File: config.mk
export PLATFORM = ihp-sg13g2
export DESIGN_NAME = vga_timing_gen
export DESIGN_NICKNAME = d
export VERILOG_FILES = /design/src/rtl/vga_timing_gen.sv
export SDC_FILE = /design/constraint.sdc
export NUM_CORES = 1
export LEC_CHECK = 0
export BUFFER_PORTS_ARGS = -buffer_cell sg13g2_buf_2
export CELL_PAD_IN_SITES_DETAIL_PLACEMENT = 0
export CELL_PAD_IN_SITES_GLOBAL_PLACEMENT = 1
export CORE_UTILIZATION = 51
export DETAILED_ROUTE_END_ITERATION = 10
export PLACE_DENSITY_LB_ADDON = 0.12
export REMOVE_ABC_BUFFERS = 1
export SYNTH_ARGS = -nofsm -noshare
export SYNTH_HDL_FRONTEND = slang
export SYNTH_SLANG_ARGS = --single-unit
File: constraint.sdc
create_clock -name clk -period 4.07 [get_ports clk]
set_clock_uncertainty 0.05 [all_clocks]
set_input_delay 0.814 -clock clk [delete_from_list [all_inputs] [get_ports clk]]
set_output_delay 0.814 -clock clk [all_outputs]
set_load 0.02 [all_outputs]
File: src/rtl/vga_timing_gen.sv
// rtl/vga_timing_gen.sv - raster timing generator: sync, display enable, pixel coordinates, line/frame strobes
module vga_timing_gen #(
    parameter int H_ACTIVE   = 640,
    parameter int H_FP       = 16,
    parameter int H_SYNC     = 96,
    parameter int H_BP       = 48,
    parameter int V_ACTIVE   = 480,
    parameter int V_FP       = 10,
    parameter int V_SYNC     = 2,
    parameter int V_BP       = 33,
    parameter int H_SYNC_POL = 0,
    parameter int V_SYNC_POL = 0,
    parameter int X_W        = 11,
    parameter int Y_W        = 10
) (
    input  logic           clk,
    input  logic           rst,
    input  logic           ce,
    output logic           h_sync,
    output logic           v_sync,
    output logic           active,
    output logic [X_W-1:0] x,
    output logic [Y_W-1:0] y,
    output logic           line_start,
    output logic           frame_start
);

    localparam int H_TOTAL = H_ACTIVE + H_FP + H_SYNC + H_BP;
    localparam int V_TOTAL = V_ACTIVE + V_FP + V_SYNC + V_BP;

    localparam logic H_ON = (H_SYNC_POL != 0);
    localparam logic V_ON = (V_SYNC_POL != 0);

    // Shared phase encoding for both axes; ST_IDLE is the pre-start state held from reset until the first ce.
    localparam logic [2:0] ST_IDLE = 3'd0;
    localparam logic [2:0] ST_ACT  = 3'd1;
    localparam logic [2:0] ST_FP   = 3'd2;
    localparam logic [2:0] ST_SYN  = 3'd3;
    localparam logic [2:0] ST_BP   = 3'd4;

    generate
        if (H_ACTIVE < 1 || H_FP < 1 || H_SYNC < 1 || H_BP < 1 ||
            V_ACTIVE < 1 || V_FP < 1 || V_SYNC < 1 || V_BP < 1) begin : g_bad_length
            $error("vga_timing_gen: every porch, sync and active length must be at least 1");
        end
        if (X_W < 1 || X_W > 30 || (H_TOTAL - 1) >= (1 << X_W)) begin : g_bad_x_w
            $error("vga_timing_gen: X_W too narrow for H_TOTAL-1");
        end
        if (Y_W < 1 || Y_W > 30 || (V_TOTAL - 1) >= (1 << Y_W)) begin : g_bad_y_w
            $error("vga_timing_gen: Y_W too narrow for V_TOTAL-1");
        end
    endgenerate

    function automatic logic [X_W-1:0] h_last(input logic [2:0] st);
        case (st)
            ST_ACT:  h_last = X_W'(H_ACTIVE - 1);
            ST_FP:   h_last = X_W'(H_FP - 1);
            ST_SYN:  h_last = X_W'(H_SYNC - 1);
            ST_BP:   h_last = X_W'(H_BP - 1);
            default: h_last = '0;
        endcase
    endfunction

    function automatic logic [Y_W-1:0] v_last(input logic [2:0] st);
        case (st)
            ST_ACT:  v_last = Y_W'(V_ACTIVE - 1);
            ST_FP:   v_last = Y_W'(V_FP - 1);
            ST_SYN:  v_last = Y_W'(V_SYNC - 1);
            ST_BP:   v_last = Y_W'(V_BP - 1);
            default: v_last = '0;
        endcase
    endfunction

    function automatic logic [2:0] next_phase(input logic [2:0] st);
        case (st)
            ST_ACT:  next_phase = ST_FP;
            ST_FP:   next_phase = ST_SYN;
            ST_SYN:  next_phase = ST_BP;
            default: next_phase = ST_ACT;
        endcase
    endfunction

    logic [2:0]     r_h_state;
    logic [2:0]     r_v_state;
    logic [X_W-1:0] r_h_cnt;
    logic [Y_W-1:0] r_v_cnt;
    logic [X_W-1:0] r_x;
    logic [Y_W-1:0] r_y;
    logic           r_active;
    logic           r_h_sync;
    logic           r_v_sync;
    logic           r_line_start;
    logic           r_frame_start;

    logic           w_start;
    logic           w_h_last;
    logic           w_v_last;
    logic           w_eol;
    logic           w_eof;
    logic [2:0]     w_h_state_nxt;
    logic [2:0]     w_v_state_nxt;
    logic [X_W-1:0] w_h_cnt_nxt;
    logic [Y_W-1:0] w_v_cnt_nxt;
    logic [X_W-1:0] w_x_nxt;
    logic [Y_W-1:0] w_y_nxt;

    assign w_start  = (r_h_state == ST_IDLE);
    assign w_h_last = (r_h_cnt == h_last(r_h_state));
    assign w_v_last = (r_v_cnt == v_last(r_v_state));
    assign w_eol    = (r_h_state == ST_BP) && w_h_last;
    assign w_eof    = w_eol && (r_v_state == ST_BP) && w_v_last;

    // Next pixel; the vertical axis only moves on the end-of-line step.
    always_comb begin
        w_h_state_nxt = r_h_state;
        w_v_state_nxt = r_v_state;
        w_h_cnt_nxt   = r_h_cnt;
        w_v_cnt_nxt   = r_v_cnt;
        w_x_nxt       = r_x;
        w_y_nxt       = r_y;
        if (w_start) begin
            w_h_state_nxt = ST_ACT;
            w_v_state_nxt = ST_ACT;
            w_h_cnt_nxt   = '0;
            w_v_cnt_nxt   = '0;
            w_x_nxt       = '0;
            w_y_nxt       = '0;
        end else begin
            w_x_nxt = w_eol ? '0 : r_x + X_W'(1);
            if (w_h_last) begin
                w_h_state_nxt = next_phase(r_h_state);
                w_h_cnt_nxt   = '0;
            end else begin
                w_h_cnt_nxt   = r_h_cnt + X_W'(1);
            end
            if (w_eol) begin
                w_y_nxt = w_eof ? '0 : r_y + Y_W'(1);
                if (w_v_last) begin
                    w_v_state_nxt = next_phase(r_v_state);
                    w_v_cnt_nxt   = '0;
                end else begin
                    w_v_cnt_nxt   = r_v_cnt + Y_W'(1);
                end
            end
        end
    end

    // Outputs are registered from the next-state values so they describe the same pixel as the FSMs.
    always_ff @(posedge clk) begin
        if (rst) begin
            r_h_state     <= ST_IDLE;
            r_v_state     <= ST_IDLE;
            r_h_cnt       <= '0;
            r_v_cnt       <= '0;
            r_x           <= '0;
            r_y           <= '0;
            r_active      <= 1'b0;
            r_h_sync      <= ~H_ON;
            r_v_sync      <= ~V_ON;
            r_line_start  <= 1'b0;
            r_frame_start <= 1'b0;
        end else if (ce) begin
            r_h_state     <= w_h_state_nxt;
            r_v_state     <= w_v_state_nxt;
            r_h_cnt       <= w_h_cnt_nxt;
            r_v_cnt       <= w_v_cnt_nxt;
            r_x           <= w_x_nxt;
            r_y           <= w_y_nxt;
            r_active      <= (w_h_state_nxt == ST_ACT) && (w_v_state_nxt == ST_ACT);
            r_h_sync      <= (w_h_state_nxt == ST_SYN) ? H_ON : ~H_ON;
            r_v_sync      <= (w_v_state_nxt == ST_SYN) ? V_ON : ~V_ON;
            r_line_start  <= w_start || w_eol;
            r_frame_start <= w_start || w_eof;
        end else begin
            r_line_start  <= 1'b0;
            r_frame_start <= 1'b0;
        end
    end

    assign h_sync      = r_h_sync;
    assign v_sync      = r_v_sync;
    assign active      = r_active;
    assign x           = r_x;
    assign y           = r_y;
    assign line_start  = r_line_start;
    assign frame_start = r_frame_start;

endmodule

# Word-level counts from Yosys, hierarchy flattened
# Index checks and enable logic that the tools add are counted.
[totals] ff_bits=53 in_bits=3 output_inout_bits=26 elab_cells=61
[classes] addsub=4 eq_ne=14 muxes=21 bitwise=1 reduce_logical=10
[op_table] cell="10-bit two-way mux" count=6
[op_table] cell="11-bit two-way mux" count=4
[op_table] cell="10-bit one-hot mux with 4 select lines" count=1
[op_table] cell="9-bit one-hot mux with 4 select lines" count=1
[op_table] cell="11-bit by 1-bit adder with 11-bit output, second input constant" count=2
[op_table] cell="10-bit by 1-bit adder with 10-bit output, second input constant" count=2
[op_table] cell="3-bit by 2-bit equality test with 1-bit output, second input constant" count=6
[op_table] cell="3-bit one-hot mux with 3 select lines" count=2
[op_table] cell="3-bit two-way mux" count=5
[op_table] cell="3-bit by 1-bit equality test with 1-bit output, second input constant" count=4
[op_table] cell="11-bit equality test" count=1
[op_table] cell="10-bit equality test" count=1
[op_table] cell="3-bit equality test, second input constant" count=2
[op_table] cell="1-bit logical AND" count=4
[op_table] cell="3-bit logical NOT" count=1
[op_table] cell="1-bit logical OR" count=2
[op_table] cell="1-bit two-way mux" count=2
[op_table] cell="2-bit AND reduction" count=1
[op_table] cell="2-bit nonzero test" count=1
[op_table] cell="2-bit OR reduction" count=1
[op_table] cell="1-bit NOT" count=1

# Longest topological paths before layout
# Gate-level depths: netlist (run 1).
[logic_depth] depth_word=9 mapped_depth=9 mapped_depth_nobuf=7

# Least setup slack after synthesis (run 1)
# OpenSTA, ideal clock, no wires.
[synth_timing] path_kind="input -> register" from="input ce" to="register r_x[10], in the netlist x[10]" setup_ns=0.122 t_arrival_ns=1.824 t_required_ns=3.898 slack_ns=2.073 path_stages=8 n_path_buf=1 path_cell_list="buf_1 -> and3_1 -> and4_1 -> nand3_1 -> nor2_1 -> nand3_1 -> xor2_1 -> nor2_1"
[synth_rtl] element="start, declared" line_no="18" source="input logic ce,"
[synth_rtl] element="end signal, assigned" line_no="167" source="r_x <= w_x_nxt;"
[synth_rtl] element="end, declared" line_no="87" source="logic [X_W-1:0] r_x;"

# Worst setup path in the final report (run 1)
[layout_timing] from="register r_h_state[0]" to="register r_v_cnt[6]"
[layout_between] elab_chain_len=6 word_cells_on_any_way=11
[layout_lines] element="start, declared" line_no="83" source="logic [2:0] r_h_state;"
[layout_lines] element="start signal, assigned" line_no="163" source="r_h_state <= w_h_state_nxt;"
[layout_lines] element="3-bit equality test (tied with other cells)" line_no="55, 110"
[layout_lines] element="10-bit one-hot mux with 4 select lines" line_no="55" source="case (st)"
[layout_lines] element="11-bit equality test" line_no="108" source="assign w_h_last = (r_h_cnt == h_last(r_h_state));"
[layout_lines] element="1-bit logical AND" line_no="110" source="assign w_eol = (r_h_state == ST_BP) && w_h_last;"
[layout_lines] element="2-bit nonzero test (no line)"
[layout_lines] element="2-bit AND reduction (no line)"
[layout_lines] element="end signal, assigned" line_no="166" source="r_v_cnt <= w_v_cnt_nxt;"
[layout_lines] element="end, declared" line_no="86" source="logic [Y_W-1:0] r_v_cnt;"
# Parallel ways exist; a longest one is shown, timed or not.
# A chain may end at the register's enable or synchronous reset.

==> summary.txt, run 1 <==
Synth
  • Register area share after synthesis: 47.4%
  • Mean Syn Cell Area: 15.6 µm²
  • Distinct cell type count after synthesis: 31
  • Ys flop type: dfrbpq_1
  • Mapped Cells: 352
  • Post-synthesis instance area: 5480 µm²
  • Synth Warn #: 1
  • Synthesized flop and latch total: 53

Clock network
  • CTS sink cnt: 53
  • Worst-Skew Late Latency: 240 ps
  • CTS buffer count: 9
  • Clk buf depth: 2
  • Clk slew on worst S/H paths: approximately 50 ps
  • Hold bufs inserted after CTS: 0
  • Post_cts resized: 0
  • CTS tree: done
  • H-tree Lvls: 3
  • Post-CTS Repair Setup Buffers: 0
  • Root Buffer: buf_4

Critical path
  • Reg2reg path depth: 9
  • CP Class: reg2reg
  • Crit. Startpoint: r_h_state[0]$_SDFFE_PP0P_
  • CP endpoint kind: register
  • Crit path to: r_v_cnt[6]$_SDFFE_PP0P_
  • Nature of the critical path startpoint: register
  • FF-to-FF Start: r_h_state[0]$_SDFFE_PP0P_
  • WP data arrival: 2160 ps
  • R2r endpoint: r_v_cnt[6]$_SDFFE_PP0P_
  • Reg2reg setup slack: roughly 2000 ps
  • Worst Path Required: 4140 ps
  • CP Max Fanout: 8

Power and ir drop
  • Leak pwr: 287 nW
  • Power per cell area: between 150 and 200 nW/µm²
  • Maximum vdd drop: 2.46 mV

GRT
  • Grt ovf: 0
  • Vias in the first global route: 2,664
  • Global-route Metal4 utilization: 0%
  • Largest net degree at the start of global routing: 9
  • Metal2 GRT Util: 16.6%
  • Busiest grt layer: Metal2
  • GRT Metal3 Usage: 10.6%
  • Initial antenna violation count: 0
  • First-pass GRT wire length: 14,800 µm
  • GRT Total Usage: 6.61%

Die
  • Core area: 10,500 µm²
  • Row Count: 27
  • Die width: 139 µm
  • Starting Density: a little over half
  • N_taps: 0
  • # IOs: 29
  • Die ar.: 19,200 µm²
  • Die height: 139 µm

Layout
  • Fin nets: around 450
  • Fraction of layout cells with a size suffix above 1: 9.03%
  • P&R area growth vs syn: 13.2%
  • Ant diodes: 0
  • Final Util: 58.9%
  • Fillers: 599

STA
  • Count of final setup violators: 0
  • Setup TNS: 0 ps
  • Minimum clock period: about 2100 ps
  • Pins Over Slew Limit: 0
  • Slew @ Worst Pin: 458 ps
  • Max-fanout violation count: 0
  • Peak Freq: approximately 480 MHz
  • Tcrit/Tclk final: 51.3%
  • Unrepaired setup endpoints after global routing: no
  • Final Hold Fails: 0
  • Worst rel slew slack: 81.7%

Route
  • DR vias: 2,487
  • Drt initial violations: 180
  • WL final: 8860 µm
  • Vias/cell: approximately 5.6
  • Final ANT Viol Nets: 0
  • Drt drc: 0
  • Drt first pass iters: 4
  • Average wire per cell in the routed design: 20.0 µm

Place
  • HPWL after detailed placement: 6880 µm
  • GP Congestion: 0.450
  • Buffers on Ports: 28

Status
  • Status: finished, final reports clean

Min path
  • Worst Hold Class: reg2reg

Run
  • Max-cap violations: 0
-- Yosys cell counts, types with 6 or more instances --
library cell	instances	area [µm²]
dfrbpq_1	53	2600
nor2_1	52	377
nand2_1	29	210
a21oi_1	22	200
o21ai_1	20	181
inv_1	19	103
xnor2_1	18	261
nand3_1	17	154
xor2_1	16	232
and2_1	14	127
nor3_1	11	99.8
buf_1	10	72.6
nand4_1	10	109
nand2b_1	9	81.6
or2_1	6	54.4
-- worst max-delay path, stage by stage (launching register included) --
cell	delay, ps
dfrbpq_1	180
buf_1	150
o21ai_1	170
nand3_1	120
a221oi_1	410
a22oi_1	290
buf_1	200
nor3_1	190
nand4_1	150
nand2b_1	60
-- logic make-up after synthesis --
kind of cell / Yosys count / synth area share, %
DFF: 53 / 47.4
other: 1 / 0.132
muxes: 2 / 0.662
buffers and inverters: 32 / 4.50
AOI/OAI and AO/OA: 56 / 10.2
xor gates and xnor gates: 34 / 9.00
and+or+nand+nor: 174 / 28.2
-- metrics by stage --
step	cell area, µm²	setup WS (ps)	power (mW)	std cells	hold slack, ps
4_1_cts	6210	2010	1.04	443	271
2_1_floorplan	5720	2240	0.811	391	248
3_3_place_gp	6060	1860	0.845	431	240
5_1_grt	6210	1780	1.07	443	292
6_report	6210	1980	1.03	443	266
3_5_place_dp	6060	1810	0.846	431	257
-- per-layer routing --
| layer | routed length [µm] | part of all wire (%) |
|---|---|---|
| Metal2 | 4660 | 53 |
| Metal3 | 4100 | 46 |
| Metal4 | 104 | 1.2 |
| Metal5 | 0 | 0 |
-- cell type report --
cell class                      count  area [µm²]  area share (%)
Multi-Input combinational cell    266        2630            42.4
Sequential cell                    53        2600            41.8
Tie cell                           53         385            6.20
Timing Repair Buffer               40         341            5.50
Clock buffer                        9         131            2.11
Inverter                           19         103            1.67
Clock inverter                      3        16.3           0.263
-- power by group --
group          switching [mW]  total (mW)  internal, mW
Clock                   0.109       0.192        0.0837
Combinational          0.0763       0.114        0.0377
Sequential            0.00760       0.723         0.716
Total                   0.192        1.03         0.837
-- how the worst min path moves through the flow --
| stage | end | slack [ps] | cells past startpoint | start |
|---|---|---|---|---|
| 2_1_floorplan | r_v_cnt[9]$_SDFFE_PP0P_ | 250 | 2 | r_v_cnt[9]$_SDFFE_PP0P_ |
| 3_3_place_gp | y[7]$_SDFFE_PP0P_ | 240 | 2 | y[7]$_SDFFE_PP0P_ |
| 3_5_place_dp | y[7]$_SDFFE_PP0P_ | 260 | 2 | y[7]$_SDFFE_PP0P_ |
| 4_1_cts | y[7]$_SDFFE_PP0P_ | 270 | 2 | y[7]$_SDFFE_PP0P_ |
| 5_1_grt | y[6]$_SDFFE_PP0P_ | 290 | 2 | y[6]$_SDFFE_PP0P_ |
| 6_report | y[6]$_SDFFE_PP0P_ | 270 | 2 | y[6]$_SDFFE_PP0P_ |
-- state kept, by name (all words and copies together) (netlist names) --
name         cells
v_sync           1
r_h_state        3
line_start       1
h_sync           1
x               11
active           1
r_h_cnt         11
frame_start      1
y               10
r_v_state        3
r_v_cnt         10
-- cells in the final DEF (no fill, tap or decap) --
cell type	count
a221oi_1	5
and2_1	14
xnor2_1	18
and3_1	4
dfrbpq_1	53
a21o_1	4
nor2_1	52
nand4_1	10
mux2_1	2
or2_1	6
or4_1	3
nand2_1	29
o21ai_1	20
nand3b_1	1
buf_1	12
or3_1	3
nand2b_1	9
a21oi_1	22
buf_4	9
tiehi	53
nand3_1	17
nor2b_1	2
nor3_2	1
and4_1	5
xor2_1	16
nand2_2	1
a22oi_1	5
inv_1	22
nor2b_2	1
nor4_1	5
buf_2	28
nor3_1	11
Power figures use the tool's default switching activity.
==> run 2: changes to the inputs <==
- CORE_UTILIZATION: 51 -> 47
- clock period: 4.07 -> 2 ns (I/O delays scaled with it)
==> run 2 against run 1 <==
Die area is 6.3% higher. Worst setup slack worse by 1800 ps. Register-to-register slack worse by 1800 ps. Clock power increased by 110%. Combinational power increased by 110%. Via count rose by 0.68%. Flip-flop and latch count stayed put. Routed wire length grew 0.47%. Sequential power rose by 100%. Final cell count increased by 1.8%. Largest power group unchanged.
==> summary.txt, run 2 (synthesis gave the netlist of run 1 again) <==
Die
  • N_taps: 0 (unchanged)
  • Die height: 143 µm (+3.1%)
  • Die width: 143 µm (+3.1%)
  • # IOs: 29 (unchanged)
  • Starting Density: 48.2% (-3.9 points)
  • Row Count: 28 (+3.7%)
  • Die ar.: 20,500 µm² (+6.3%)
  • Core area: 11,400 µm² (+8.0%)

Critical path
  • CP cell instances: buf_1 -> nor2_1 -> nand2_1 -> nor3_1 -> a22oi_1 -> nor4_1 -> xnor2_1 -> nor2_1
  • CP endpoint kind: register
  • CP Class: reg2reg
  • Worst path slowest cell: nor4_1
  • Worst Path Required: 2070 ps (-2070 ps)
  • Nature of the critical path startpoint: register
  • WP data arrival: 1880 ps (-280 ps)
  • Crit-path most repeated cell: nor2_1
  • CP peak stage delay: 290 ps (-120 ps)
  • CP Max Fanout: 8 (unchanged)

STA
  • Slew @ Worst Pin: 419 ps (-39.4 ps)
  • Tcrit/Tclk final: 90.4% (+39 points)
  • Unrepaired setup endpoints after global routing: no
  • Final Hold Fails: 0 (unchanged)
  • Setup TNS: 0 ps (unchanged)
  • Worst rel slew slack: 83.3% (+1.6 points)
  • Count of final setup violators: 0 (unchanged)
  • Pins Over Slew Limit: 0 (unchanged)
  • Max-fanout violation count: 0 (unchanged)
  • Tightest hold margin: 261 ps (-5.67 ps)
  • Minimum clock period: 1810 ps (-281 ps)
  • Peak Freq: 553 MHz (+16%)

Route
  • Drt initial violations: 144 (-20%)
  • Drt drc: 0 (unchanged)
  • Drt first pass iters: 4 (unchanged)
  • DR vias: 2,504 (+0.68%)
  • Average wire per cell in the routed design: 19.7 µm (-1.3%)
  • Final ANT Viol Nets: 0 (unchanged)
  • Vias/cell: 5.55 (-1.1%)
  • WL final: 8900 µm (+0.47%)

GRT
  • Metal2 GRT Util: 16.1% (-0.52 points)
  • GRT Metal3 Usage: 9.88% (-0.72 points)
  • Vias in the first global route: 2,582 (-3.1%)
  • Grt ovf: 0 (unchanged)
  • Largest net degree at the start of global routing: 9 (unchanged)
  • First-pass GRT wire length: 14,800 µm (+0.29%)
  • Initial antenna violation count: 0 (unchanged)
  • Busiest grt layer: Metal2
  • GRT Total Usage: 6.31% (-0.31 points)
  • Global-route Metal4 utilization: 0% (unchanged)

Clock network
  • Worst-Skew Late Latency: 240 ps (about the same)
  • Clk buf depth: 2 (unchanged)
  • CTS buffer count: 9 (unchanged)
  • CTS sink cnt: 53 (unchanged)
  • H-tree Lvls: 3 (unchanged)
  • Clk slew on worst S/H paths: 50 ps (about the same)
  • CTS tree: done
  • Root Buffer: buf_4
  • Hold bufs inserted after CTS: 0 (unchanged)

Power and ir drop
  • Leak pwr: 333 nW (+16%)
  • Maximum vdd drop: 6.90 mV (+180%)
  • Power per cell area: 337 nW/µm² (+100%)

Layout
  • Fraction of layout cells with a size suffix above 1: 8.87% (-0.16 points)
  • Final Util: 55.0% (-3.9 points)
  • Ant diodes: 0 (unchanged)
  • P&R area growth vs syn: 14.2%
  • Most frequent cells in the layout: 53 x dfrbpq_1, 53 x tiehi, 52 x nor2_1
  • Fin nets: 453 (+1.8%)

Min path
  • Worst Hold Class: reg2reg

Place
  • GP Congestion: 0.445 (-1.0%)
  • HPWL after detailed placement: 6850 µm (-0.35%)
  • Buffers on Ports: 28 (unchanged)

Run
  • Max-cap violations: 0 (unchanged)

Status
  • Status: finished, final reports clean
-- run 2: what timing repair did --
| action | 4_1_cts | 5_1_grt |
|---|---|---|
| resized for setup | 0 | 0 |
| setup buffers | 0 | 2 |
| setup endpoints to repair | 0 | 2 |
-- run 2: per-stage QoR --
step	total power, mW	area [µm²]	setup WS (ps)	std cells
2_1_floorplan	1.65	5720	234	391
3_3_place_gp	1.73	6100	133	437
3_5_place_dp	1.73	6100	176	437
4_1_cts	2.13	6250	154	449
5_1_grt	2.20	6260	18.2	451
6_report	2.11	6260	192	451
-- run 2: final timing paths --
| check | startpoint | to | slack [ps] | depth (start not counted) |
|---|---|---|---|---|
| max | r_h_state[1]$_SDFFE_PP0P_ | r_v_cnt[9]$_SDFFE_PP0P_ | 190 | 8 |
| min | y[6]$_SDFFE_PP0P_ | y[6]$_SDFFE_PP0P_ | 260 | 2 |
| max reg2reg | r_h_state[1]$_SDFFE_PP0P_ | r_v_cnt[9]$_SDFFE_PP0P_ | 190 | 8 |
| min reg2reg | y[6]$_SDFFE_PP0P_ | y[6]$_SDFFE_PP0P_ | 260 | 2 |
-- run 2: worst max-delay path: cells and delay by family (launching register included) --
kind                   cells  cell delay, ps
AND/OR/NAND/NOR            5             870
flip-flops                 1             250
AO/OA/AOI/OAI              1             250
XOR/XNOR                   1             150
buffers and inverters      1             130
-- run 2: final cells by class --
cell class / instances / area (µm²)
tie: 53 / 385
clock inverter: 3 / 16.3
multi-input combinational: 266 / 2630
fill: 682 / 5120
sequential: 53 / 2600
timing repair buffer: 48 / 399
clock buffer: 9 / 131
inverter: 19 / 103
-- run 2: layer usage --
layer	up-vias	routed length [µm]
Metal4	4	342
Metal5	-	14
Metal3	53	3910
Metal2	1060	4630
Metal1	1387	-
-- run 2: power breakdown --
part	switching, mW	internal [mW]
clock	0.225	0.171
combinational	0.156	0.0834
sequential	0.0179	1.46
==> run 3: changes to the inputs <==
- CORE_ASPECT_RATIO: default -> 2
- CORE_MARGIN: default -> 25
- CTS_CLUSTER_DIAMETER: default -> 40
==> run 3 against run 2 <==
Critical path depth fell by 1. Maximum frequency rose by 0.57%. Clock-buffer cell count did not move. Core utilization rose by 0.25 points. Final area rose by 1.2%. Clock power rose by 49%. Sequential power barely moved. Sequential share of layout area fell by 0.50 points. Die area rose by 25%. Combinational power rose by 3%. Flip-flop and latch count did not move. First-iteration DRC count rose by 17%. Critical endpoint is now active$_SDFFE_PP0P_. Largest cell class unchanged.
==> summary.txt, run 3 (synthesis gave the netlist of run 1 again) <==
Status
  • Status: finished, final reports clean

Critical path
  • Reg2reg setup slack: 200 ps (about the same)
  • Crit. Startpoint: r_v_state[0]$_SDFFE_PP0P_
  • CP Class: reg2reg
  • Reg2reg path depth: 7 (-1)
  • CP endpoint kind: register
  • Nature of the critical path startpoint: register
  • R2r endpoint: active$_SDFFE_PP0P_
  • WP data arrival: 1790 ps (-90 ps)
  • CP Max Fanout: 7 (-1)
  • Worst Path Required: 1990 ps (-80 ps)
  • FF-to-FF Start: r_v_state[0]$_SDFFE_PP0P_

STA
  • Final worst setup slack: 202 ps (+10.2 ps)
  • Worst rel slew slack: 82.9% (-0.38 points)
  • Minimum clock period: 1800 ps (-10.2 ps)
  • Max-fanout violation count: 0 (unchanged)
  • Unrepaired setup endpoints after global routing: no
  • Peak Freq: 556 MHz (+0.57%)
  • Pins Over Slew Limit: 0 (unchanged)
  • Slew @ Worst Pin: 428 ps (+9.51 ps)
  • Tcrit/Tclk final: 89.9% (-0.51 points)
  • Setup TNS: 0 ps (unchanged)
  • Count of final setup violators: 0 (unchanged)
  • Final Hold Fails: 0 (unchanged)

Route
  • Average wire per cell in the routed design: 21.7 µm (+10%)
  • Metal4 wire len: 587 µm (+72%)
  • WL final: 9780 µm (+9.9%)
  • Metal3 WL: 3480 µm (-11%)
  • Routed length on Metal2: 5710 µm (+23%)
  • Vias/cell: 5.78 (+4.2%)
  • Drt first pass iters: 4 (unchanged)
  • Final ANT Viol Nets: 0 (unchanged)
  • Drt initial violations: 168 (+17%)
  • Drt drc: 0 (unchanged)
  • DR vias: 2,603 (+4.0%)

Clock network
  • Root Buffer: buf_8
  • CTS sink cnt: 53 (unchanged)
  • Hold bufs inserted after CTS: 0 (unchanged)
  • Clk slew on worst S/H paths: 30 ps (-20 ps)
  • Post_cts resized: 0 (unchanged)
  • Worst-Skew Late Latency: 180 ps (-60 ps)
  • CTS buffer count: 9 (unchanged)
  • CTS tree: done
  • Post-CTS Repair Setup Buffers: 0 (unchanged)
  • H-tree Lvls: 3 (unchanged)
  • Clk buf depth: 2 (unchanged)

Power and ir drop
  • Sw frac: 18.8% (-0.069 points)
  • Sequential Power Share: 63.8% (-6.1 points)
  • Comb pwr share: 10.6% (-0.7 points)
  • Cell Int Power: 1.88 mW (+10%)
  • Switching power: 437 µW (+9.6%)
  • Maximum vdd drop: 2.27 mV (-67%)
  • Power per cell area: 366 nW/µm² (+8.6%)
  • Leak pwr: 341 nW (+2.4%)
  • Clock power frac: 25.5% (+6.7 points)

Min path
  • Worst Hold Path EP: y[7]$_SDFFE_PP0P_
  • Hold_sp: y[7]$_SDFFE_PP0P_
  • Worst hold stages: 2 (unchanged)
  • Worst Hold Class: reg2reg

Die
  • Starting Density: 47.8% (-0.37 points)
  • N_taps: 0 (unchanged)
  • Die width: 126 µm (-12%)
  • Core area: 11,500 µm² (+0.77%)
  • Die ar.: 25,600 µm² (+25%)
  • Row Count: 40 (+43%)
  • Die height: 203 µm (+42%)
  • # IOs: 29 (unchanged)

GRT
  • Busiest grt layer: Metal2
  • Initial antenna violation count: 0 (unchanged)
  • Metal2 GRT Util: 16.1% (about the same)
  • GRT Total Usage: 5.61% (-0.70 points)
  • GRT Metal3 Usage: 6.74% (-3.1 points)
  • Global-route Metal4 utilization: 0.731% (+0.73 points)
  • First-pass GRT wire length: 15,900 µm (+7.0%)
  • Grt ovf: 0 (unchanged)
  • Largest net degree at the start of global routing: 9 (unchanged)
  • Vias in the first global route: 2,552 (-1.2%)

Layout
  • Fin nets: 452 (-0.22%)
  • Fraction of layout cells with a size suffix above 1: 9.11% (+0.24 points)
  • P&R area growth vs syn: 15.6%
  • Most frequent cells in the layout: 53 x dfrbpq_1, 53 x tiehi, 52 x nor2_1
  • Ant diodes: 0 (unchanged)

Place
  • GP Congestion: 0.495 (+11%)
  • Pre-CTS WS: 239 ps (+62.9 ps)
  • Buffers on Ports: 28 (unchanged)
  • HPWL after detailed placement: 7740 µm (+13%)

Run
  • Max-cap violations: 0 (unchanged)
==> run 3: cell count changes in the layout (fill, tap and decap cells not counted) <==
| cell | before | now |
|---|---|---|
| buf_8 | 0 | 9 |
| buf_2 | 28 | 29 |
| buf_1 | 20 | 18 |
| buf_4 | 9 | 0 |
==> run 3: how the worst max path moves through the flow <==
stage	slack, ps	cells past startpoint	to
finish	200	7	active$_SDFFE_PP0P_
global route	70	8	r_v_cnt[9]$_SDFFE_PP0P_
CTS	220	8	r_v_cnt[9]$_SDFFE_PP0P_
detailed placement	240	8	r_v_cnt[9]$_SDFFE_PP0P_
global placement	220	8	r_v_cnt[9]$_SDFFE_PP0P_
floorplan	230	7	active$_SDFFE_PP0P_
==> run 3: final cells by class <==
cell class / count / area (µm²)
flip-flops and latches: 53 / 2600
repair buffers: 47 / 394
inverters: 19 / 103
multi-input cells: 266 / 2630
tie cells: 53 / 385
clock inverters: 3 / 16.3
clock buffers: 9 / 212
fillers: 664 / 5130
==> run 3: metal layers <==
metal | up-vias | share of wire, %
Metal1 | 1384 | -
Metal2 | 1141 | 58
Metal5 | - | 0.041
Metal4 | 4 | 6.0
Metal3 | 74 | 36
==> run 3: power groups by stage <==
stage	Sequential, mW	Clock [mW]	Combinational [mW]
floorplan	1.50	0	0.152
global placement	1.49	0	0.243
detailed placement	1.49	0	0.243
CTS	1.48	0.608	0.244
global route	1.48	0.652	0.279
finish	1.48	0.592	0.246
==> run 3: metrics by stage <==
step                      instance area (µm²)  hold WS (ps)  power (mW)  instances  utilization, %
after detailed placement                 6110           254        1.74        438            53.3
final                                    6340           261        2.32        450            55.3
after floorplan                          5720           248        1.65        391               -
after global placement                   6110           251        1.74        438            53.3
after CTS                                6340           265        2.33        450            55.3
after global routing                     6340           291        2.41        450            55.3
==> run 3: critical path, stage by stage (launching register included) <==
cell      delay, ps
dfrbpq_1        260
nor2b_1         210
nand2_2         130
or2_1           130
a221oi_1        310
nand4_1         230
mux2_1          180
a221oi_1        160
